===== src/rtl/dmem_arbiter.sv =====
// Two-port data-memory arbiter (CPU = port 0, DMA = port 1) with lock ownership and lock timeout.
// Define DMEM_ARB_RR_EN for round-robin contention; otherwise port 0 wins contention.
module dmem_arbiter (
   input  logic        clk,
   input  logic        rst,
   input  logic        p0_req,
   input  logic [31:0] p0_addr,
   input  logic [31:0] p0_wdata,
   input  logic [2:0]  p0_memop,
   input  logic        p0_we,
   input  logic        p0_lock,
   output logic        p0_gnt,
   output logic        p0_rvalid,
   output logic [31:0] p0_rdata,
   output logic        p0_err,
   input  logic        p1_req,
   input  logic [31:0] p1_addr,
   input  logic [31:0] p1_wdata,
   input  logic [2:0]  p1_memop,
   input  logic        p1_we,
   input  logic        p1_lock,
   output logic        p1_gnt,
   output logic        p1_rvalid,
   output logic [31:0] p1_rdata,
   output logic        p1_err,
   output logic [31:0] mem_addr,
   output logic [31:0] mem_datain,
   output logic [2:0]  mem_memop,
   output logic        mem_we,
   input  logic [31:0] mem_dataout,
   output logic [1:0]  dbg_state
);

   // Handshake: an access is issued in the cycle where pN_req and pN_gnt are both 1;
   // its completion (pN_rvalid with pN_err/pN_rdata) appears exactly one cycle later.

   typedef enum logic [1:0] {
      IDLE  = 2'd0,
      LOCK0 = 2'd1,
      LOCK1 = 2'd2
   } state_t;

   state_t      state_q, state_d;
   logic [3:0]  lock_cnt_q, lock_cnt_d;
   logic        tag_valid_q, tag_port_q, tag_err_q, tag_we_q;
   logic        gnt0, gnt1;
   logic        p0_illegal, p1_illegal;
   logic        favour1;
   logic        done_live;

   function automatic logic is_illegal(input logic [2:0] memop, input logic [1:0] a);
      is_illegal = (memop == 3'b011) || (memop == 3'b110) || (memop == 3'b111) ||
                   ((memop[1:0] == 2'b10) && (a != 2'b00)) ||
                   ((memop[1:0] == 2'b01) && a[0]);
   endfunction

   assign p0_illegal = is_illegal(p0_memop, p0_addr[1:0]);
   assign p1_illegal = is_illegal(p1_memop, p1_addr[1:0]);

`ifdef DMEM_ARB_RR_EN
   logic rr_ptr_q;
   // Pointer names the port favoured at the next IDLE contention.
   always_ff @(posedge clk) begin
      if (rst)       rr_ptr_q <= 1'b0;
      else if (gnt0) rr_ptr_q <= 1'b1;
      else if (gnt1) rr_ptr_q <= 1'b0;
   end
   assign favour1 = rr_ptr_q;
`else
   assign favour1 = 1'b0;
`endif

   always_comb begin
      state_d    = state_q;
      lock_cnt_d = lock_cnt_q;
      gnt0       = 1'b0;
      gnt1       = 1'b0;
      case (state_q)
         IDLE: begin
            if (p0_req && p1_req) begin
               gnt0 = !favour1;
               gnt1 = favour1;
            end else begin
               gnt0 = p0_req;
               gnt1 = p1_req;
            end
         end
         LOCK0:   gnt0 = p0_req;
         LOCK1:   gnt1 = p1_req;
         default: ;
      endcase
      if (rst) begin
         gnt0 = 1'b0;
         gnt1 = 1'b0;
      end
      if (gnt0) begin
         state_d    = p0_lock ? LOCK0 : IDLE;
         lock_cnt_d = 4'd0;
      end else if (gnt1) begin
         state_d    = p1_lock ? LOCK1 : IDLE;
         lock_cnt_d = 4'd0;
      end else if (state_q != IDLE) begin
         // The owner's 15th idle locked cycle releases the lock.
         if (lock_cnt_q == 4'd14) begin
            state_d    = IDLE;
            lock_cnt_d = 4'd0;
         end else begin
            lock_cnt_d = lock_cnt_q + 4'd1;
         end
      end
   end

   always_ff @(posedge clk) begin
      if (rst) begin
         state_q    <= IDLE;
         lock_cnt_q <= 4'd0;
      end else begin
         state_q    <= state_d;
         lock_cnt_q <= lock_cnt_d;
      end
   end

   always_comb begin
      mem_addr   = 32'd0;
      mem_datain = 32'd0;
      mem_memop  = 3'b010;
      mem_we     = 1'b0;
      if (gnt0) begin
         mem_addr   = p0_addr;
         mem_datain = p0_wdata;
         mem_memop  = p0_memop;
         mem_we     = p0_we && !p0_illegal;
      end else if (gnt1) begin
         mem_addr   = p1_addr;
         mem_datain = p1_wdata;
         mem_memop  = p1_memop;
         mem_we     = p1_we && !p1_illegal;
      end
   end

   always_ff @(posedge clk) begin
      if (rst) begin
         tag_valid_q <= 1'b0;
         tag_port_q  <= 1'b0;
         tag_err_q   <= 1'b0;
         tag_we_q    <= 1'b0;
      end else begin
         tag_valid_q <= gnt0 || gnt1;
         tag_port_q  <= gnt1;
         tag_err_q   <= gnt1 ? p1_illegal : p0_illegal;
         tag_we_q    <= gnt1 ? p1_we : p0_we;
      end
   end

   // A reset cycle also suppresses the completion of the access granted just before it.
   assign done_live = tag_valid_q && !rst;

   assign p0_gnt    = gnt0;
   assign p1_gnt    = gnt1;
   assign p0_rvalid = done_live && !tag_port_q;
   assign p1_rvalid = done_live && tag_port_q;
   assign p0_err    = p0_rvalid && tag_err_q;
   assign p1_err    = p1_rvalid && tag_err_q;
   assign p0_rdata  = (p0_rvalid && !tag_err_q && !tag_we_q) ? mem_dataout : 32'd0;
   assign p1_rdata  = (p1_rvalid && !tag_err_q && !tag_we_q) ? mem_dataout : 32'd0;
   assign dbg_state = state_q;

endmodule


===== config.mk =====
export PLATFORM = asap7
export DESIGN_NAME = dmem_arbiter
export DESIGN_NICKNAME = d
export VERILOG_FILES = /design/src/rtl/dmem_arbiter.sv
export SDC_FILE = /design/constraint.sdc
export NUM_CORES = 1
export LEC_CHECK = 0
export BUFFER_PORTS_ARGS = -buffer_cell BUFx4_ASAP7_75t_R
export CORE_MARGIN = 3
export CORE_UTILIZATION = 34
export CORNER = WC
export CTS_CLUSTER_DIAMETER = 25
export DETAILED_ROUTE_END_ITERATION = 16
export GPL_TIMING_DRIVEN = 0
export PLACE_DENSITY_LB_ADDON = 0.12
export SLEW_MARGIN = 20
export SYNTH_ARGS = -nofsm -noshare
export SYNTH_HDL_FRONTEND = slang
export SYNTH_SLANG_ARGS = --single-unit

===== constraint.sdc =====
# times in ps, capacitances in fF
create_clock -name clk -period 680 [get_ports clk]
set_clock_uncertainty 10 [all_clocks]
set_input_delay 204 -clock clk [delete_from_list [all_inputs] [get_ports clk]]
set_output_delay 204 -clock clk [all_outputs]
set_load 1 [all_outputs]

==> flow_summary_export.csv, run 1 <==
group,metric,value,unit
synthesis,yosys.area.top_type,"AO32x1",
route,wl_per_cell,3.155,um
synthesis,yosys_warnings,1,
final_layout,drive_gt1_frac,0.8113,
critical_path,r2r_cells,7,
route,ant_nets,0,
clocking,clockBufferDepth,2,
sta,rsz0062_at_grt,"yes",
floorplanning,die-area,235.6,um^2
critical_path,setup.worst_path.start,"p0_req",
final_layout,final_nets,779,
power,power_leakage,1283,nW
synthesis,async_flop_share,0,
critical_path,worstPathCellList,"BUFx4f, NAND2x2, AND4x2, BUFx6f, BUFx6f, AO32x1, BUFx2, BUFx4",
floorplanning,fp.dieH,15.35,um
global_route,grt_pass1_vias,4289,
clocking,root_buffer,"BUFx2",
outcome,outcome,"finished, violations left",
critical_path,cp_slowest_cell,"AND4x2",
synthesis,synth_area_leaders,"AO32x1, AND2x2, BUFx2, DFFHQNx1, BUFx6f",
min_path,worstHoldEndpoint,"lock_cnt_q[3]",
critical_path,crit_path_end_kind,"output pin",
sta,period_share,1.022,
final_layout,ff_latch_area,2.916,um^2
placed_design,port-buffer-count,313,
global_route,overflow,0,
clocking,clock-sinks,10,
synthesis,yosys.cell_types.count,29,
floorplanning,start_util,0.3592,
sta,max_slew_margin,0.7700,
route,drc,0,
clocking,cts_tree,"done",
route,vias,4296,
placed_design,place_ws,-50.02,ps
critical_path,worstPathRequired,466,ps
power,total_power,0.09094,mW
clocking,clkTransAtPathRegs,31,ps
synthesis,netlist_instances,292,
sta,setup_ws,-15.02,ps
route,viasPerCell,6.412,
clocking,worstSkewPairLatency,58,ps
clocking,cts_max_level,1,
critical_path,worst_path_dominant_cell_family,"buffers and inverters",
power,power_density,1413,mW/mm^2
final_layout,antennaDiodeCount,0,
sta,slew_violations,0,
sta,min_period,695.0,ps
critical_path,r2r-end,"tag_we_q",
outcome,violations,"setup timing",
placed_design,globalplace.congestion,0.5754,
critical_path,path_buf_inv,5,
synthesis,synth_most_common_cell,"BUFx2",
global_route,track_usage,0.1013,
synthesis,synth_ff_type,"DFFHQNx1",
route,wl_m3,739,um
route,drt_pass1_iterations,4,
critical_path,path_class,"in -> out",
synthesis,synthesis.nets,466,
sta,fin_tns_setup,-524.1,ps
global_route,grt_first_pass_wirelength,2.807,mm
clocking,holdBufCountCts,0,
final_layout,final_core_util,0.7778,
route,drt-m2-wl,472,um
synthesis,synthTopCellsByCount,"BUFx2, AND2x2, AO32x1, BUFx3, DFFHQNx1",
sta,setup_viol,50,
route,wl,2.114,mm
sta,tightestPinTransition,73.61,ps
critical_path,cpMostUsedCell,"BUFx6f",
synthesis,syn_area,29.73,um^2
synthesis,yosysTopAreaCellShare,0.2629,
final_layout,synthToLayoutAreaGrowth,116.5,%
synthesis,synth_seq_cells,10,
synthesis,syn_area_per_cell,0.1018,um^2
clocking,cts_made_buffers,3,
critical_path,crit_path_max_incr_delay,63,ps
floorplanning,num_rows,33,
min_path,hold_path_depth,2,
critical_path,crit_fanout,10,
floorplanning,coreArea,82.76,um^2
critical_path,rr_startpoint,"dbg_state[1]",
min_path,hold_path.class,"reg -> reg",
min_path,min-delay-start,"lock_cnt_q[3]",
run,drv_cap,0,
floorplanning,io_pins,314,
final_layout,num-fill-cells,475,
global_route,grt_start_max_net_pins,11,
critical_path,start_kind,"input pin",
sta,report.final.hold_viol_count,0,
critical_path,reg2reg_setup_slack,325,ps
power,irDropWorstVdd,0.7984,mV
synthesis,ys_seq_area_frac,0.09809,
route,drtIter0Drc,129,
route,route.m4.wl,531,um
sta,fmax,1439,MHz
critical_path,cp.arrival,481,ps
placed_design,hpwlAfterDp,1.950,mm
floorplanning,die-width,15.35,um
final_layout,multi_input_area,18.50,um^2
worst max path at each step:
stage	to	slack [ps]	depth (start not counted)
3_5_place_dp	mem_datain[25]	-50	8
5_1_grt	mem_datain[2]	-20	8
2_1_floorplan	mem_datain[17]	60	6
6_report	mem_addr[15]	-15	8
4_1_cts	mem_addr[29]	-12	8
3_3_place_gp	mem_datain[25]	-49	8
cells by family (layout without fill, tap and decap cells):
kind of cell              count (synthesis)  in the layout  synth area share
DFF                                      10             10           0.09809
xor gates and xnor gates                  2              2           0.01079
buffers and inverters                   106            418            0.2820
and+or+nand+nor                          92             92            0.2791
AOI/OAI and AO/OA                        82             82            0.3301
layout make-up:
type | instances | share of cell area
buffer | 82 | 0.1128
clock buffer | 4 | 0.005210
inverter | 9 | 0.007022
multi-input combinational | 176 | 0.2874
sequential | 10 | 0.04530
tap | 66 | 0.02990
timing repair buffer | 323 | 0.5123
sequential cells by signal, indices dropped and copies added, names as in the netlist:
| register | cells |
|---|---|
| dbg_state | 2 |
| lock_cnt_q | 4 |
| tag_err_q | 1 |
| tag_port_q | 1 |
| tag_valid_q | 1 |
| tag_we_q | 1 |
power by group:
group / switching [mW] / internal [mW]
sequential: 0.000486 / 0.0145
clock: 0.00472 / 0.00559
combinational: 0.0198 / 0.0446
total: 0.0250 / 0.0646
per-stage QoR:
| stage | area (um^2) | instances | hold WS [ps] |
|---|---|---|---|
| finish | 64.37 | 670 | 98.62 |
| global route | 64.37 | 670 | 104.3 |
| CTS | 64.49 | 673 | 97.69 |
| detailed placement | 63.60 | 671 | 97.90 |
| global placement | 63.60 | 671 | 94.42 |
| floorplan | 29.73 | 292 | 92.73 |
placed cells by master, fill, tap and decap left out, drive strengths merged, types with 2 or more instances in the layout:
cell,instances
XNOR2,2
AO32,67
INV,9
AND4,3
AOI211,2
BUF,409
DFFHQN,10
OR4,3
AO22,3
AO21,3
OA21,2
NAND2,5
AND2,70
AND3,3
NOR2,4
OR2,2
worst min-delay path, delay by kind of cell (launching register included):
kind | cells | cell delay (ps)
AOI/OAI and AO/OA | 1 | 12
DFF | 1 | 83
and+or+nand+nor | 1 | 36
what timing repair did:
| item | in CTS | in global routing |
|---|---|---|
| gates cloned | 2 | 0 |
| setup endpoints to repair | 128 | 111 |
| resized for setup | 30 | 7 |
| pin swaps | 8 | 1 |
| setup buffers | 8 | 0 |
layer usage:
layer	part of all wire	global-route usage
M2	0.22	0.1358
M3	0.35	0.1637
M4	0.25	0.1251
M5	0.18	0.09041
M6	0	0
M7	0	0
No activity file was read; power rests on OpenSTA's default activity.
==> inputs of run 2 (changes only) <==
Settings changed: BUFFER_PORTS_ARGS -buffer_cell BUFx4_ASAP7_75t_R to -buffer_cell BUFx2_ASAP7_75t_R, SETUP_SLACK_MARGIN from default to 10.0.
==> flow_summary_export.csv, run 2 (synthesis gave the netlist of run 1 again) <==
group,metric,value,unit
outcome,outcome,"completed",
critical_path,path_class,"in -> out",
final_layout,synthToLayoutAreaGrowth,84.06,%
route,viasPerCell,6.686,
floorplanning,die-area,235.6,um^2
critical_path,worstPathRequired,466,ps
final_layout,top_register,"lock_cnt_q",
power,share_comb_of_total_power,0.675,
global_route,top_usage_layer,"M3",
route,route.m4.wl,508,um
power,total_power,0.07855,mW
route,wl_per_cell,3.331,um
power,power_leakage,990.3,nW
clocking,cts_made_buffers,3,
route,drc,0,
critical_path,cpMostUsedCell,"BUFx12f",
sta,tightestPinTransition,78.62,ps
critical_path,crit_fanout,6,
final_layout,stdcell_count,628,
route,vias,4199,
placed_design,place_ws,-43.54,ps
route,ant_nets,0,
floorplanning,fp.dieH,15.35,um
global_route,grt_first_pass_wirelength,2.752,mm
sta,period_share,0.9824,
final_layout,fin_area,54.72,um^2
critical_path,path_buf_inv,4,
final_layout,final_core_util,0.6612,
power,power_density,1436,mW/mm^2
placed_design,dpl-instance-area,54.47,um^2
global_route,grt_use_m2,0.1370,
global_route,grt_pass1_vias,4090,
sta,min_period,668.0,ps
clocking,clockBufferDepth,2,
sta,report.final.hold_viol_count,0,
final_layout,antennaDiodeCount,0,
route,drt_pass1_iterations,4,
final_layout,num-fill-cells,516,
floorplanning,coreArea,82.76,um^2
clocking,cts_tree,"done",
final_layout,final_nets,737,
final_layout,drive_gt1_frac,0.7972,
sta,fmax,1497,MHz
global_route,use_m4,0.1192,
critical_path,cp.arrival,454,ps
critical_path,worst_path_dominant_cell_family,"buffers and inverters",
critical_path,rr_startpoint,"dbg_state[1]",
clocking,clkTransAtPathRegs,32,ps
critical_path,crit_path_max_incr_delay,71,ps
critical_path,crit_path_end_kind,"output pin",
clocking,worstSkewPairLatency,58,ps
critical_path,start_kind,"input pin",
sta,setup_viol,0,
final_layout,final_common_cell,"BUFx2",
floorplanning,io_pins,314,
power,irDropWorstVdd,0.7790,mV
run,drv_cap,0,
clocking,clock-sinks,10,
placed_design,hpwlAfterDp,1.872,mm
floorplanning,start_util,0.3592,
placed_design,port-buffer-count,313,
sta,fin_tns_setup,0,ps
min_path,min-delay-start,"lock_cnt_q[3]",
power,clkPwrFrac,0.134,
critical_path,worstPathCellList,"BUFx12f, NAND2x2, AND4x2, BUFx12f, BUFx12f, AO32x1, BUFx3",
power,p_int,0.05258,mW
min_path,hold_path.class,"reg -> reg",
power,seqPwrFrac,0.190,
clocking,root_buffer,"BUFx2",
power,p_switching,0.02498,mW
floorplanning,die-width,15.35,um
sta,slew_violations,0,
critical_path,cp_slowest_cell,"AND4x2",
global_route,use_m3,0.1564,
final_layout,largest_register_ffs,4,
global_route,track_usage,0.09867,
global_route,overflow,0,
sta,max_slew_margin,0.7543,
sta,hold_slack,100.1,ps
placed_design,globalplace.congestion,0.5845,
sta,rsz0062_at_grt,"yes",
critical_path,setup.worst_path.start,"p0_req",
route,wl_m3,735,um
global_route,grt_start_max_net_pins,11,
route,wl,2.092,mm
floorplanning,num_rows,33,
route,drt-m2-wl,484,um
final_layout,final_cell_mix,"BUFx2, AND2x2, BUFx3, AO32x1, BUFx12f",
clocking,cts_max_level,1,
route,drtIter0Drc,137,
sta,setup_ws,11.96,ps
power,swShare,0.3180,
placed_design,dpl.cell_count,671,
==> run 2: metal layers <==
layer,share of wire,up-vias
M1,-,1556
M2,0.23,1975
M3,0.35,490
M4,0.24,178
M5,0.17,0
M6,0,0
M7,0,-
==> run 2: tightest hold or removal path, delay by kind of cell, from the launching register on <==
kind | cells | cell delay, ps
DFF | 1 | 84
AOI/OAI and AO/OA | 1 | 13
and+or+nand+nor | 1 | 36
==> run 2: final timing paths <==
path / endpoint / slack (ps) / cells past startpoint
min reg2reg: lock_cnt_q[3] / 100 / 2
max reg2reg: tag_we_q / 308 / 7
min: lock_cnt_q[3] / 100 / 2
max: mem_datain[20] / 12 / 7
==> run 2: power by group through the flow <==
stage	registers (mW)	clock network, mW	logic, mW
4_1_cts	0.0149	0.0105	0.0531
5_1_grt	0.0150	0.0109	0.0556
2_1_floorplan	0.0154	0	0.0254
3_3_place_gp	0.0154	0	0.0515
3_5_place_dp	0.0154	0	0.0521
6_report	0.0149	0.0106	0.0531
==> run 2: cell type report <==
cell class              instances  area [um^2]  area share
plain buffers                  33        4.039     0.07381
clock buffers                   4       0.3353    0.006128
inverters                       9       0.4520    0.008260
multi-input cells             176        18.44      0.3371
flip-flops and latches         10        2.916     0.05329
well taps                      66        1.925     0.03517
repair buffers                330        26.61      0.4863
==> run 2: repair_timing <==
action                     in CTS  in global routing
pin swaps                      11                  6
gates resized for setup       107                  5
hold buffers                    0                  0
setup endpoints to repair     128                 12
setup buffers                   7                  2
gates cloned                    8                  0
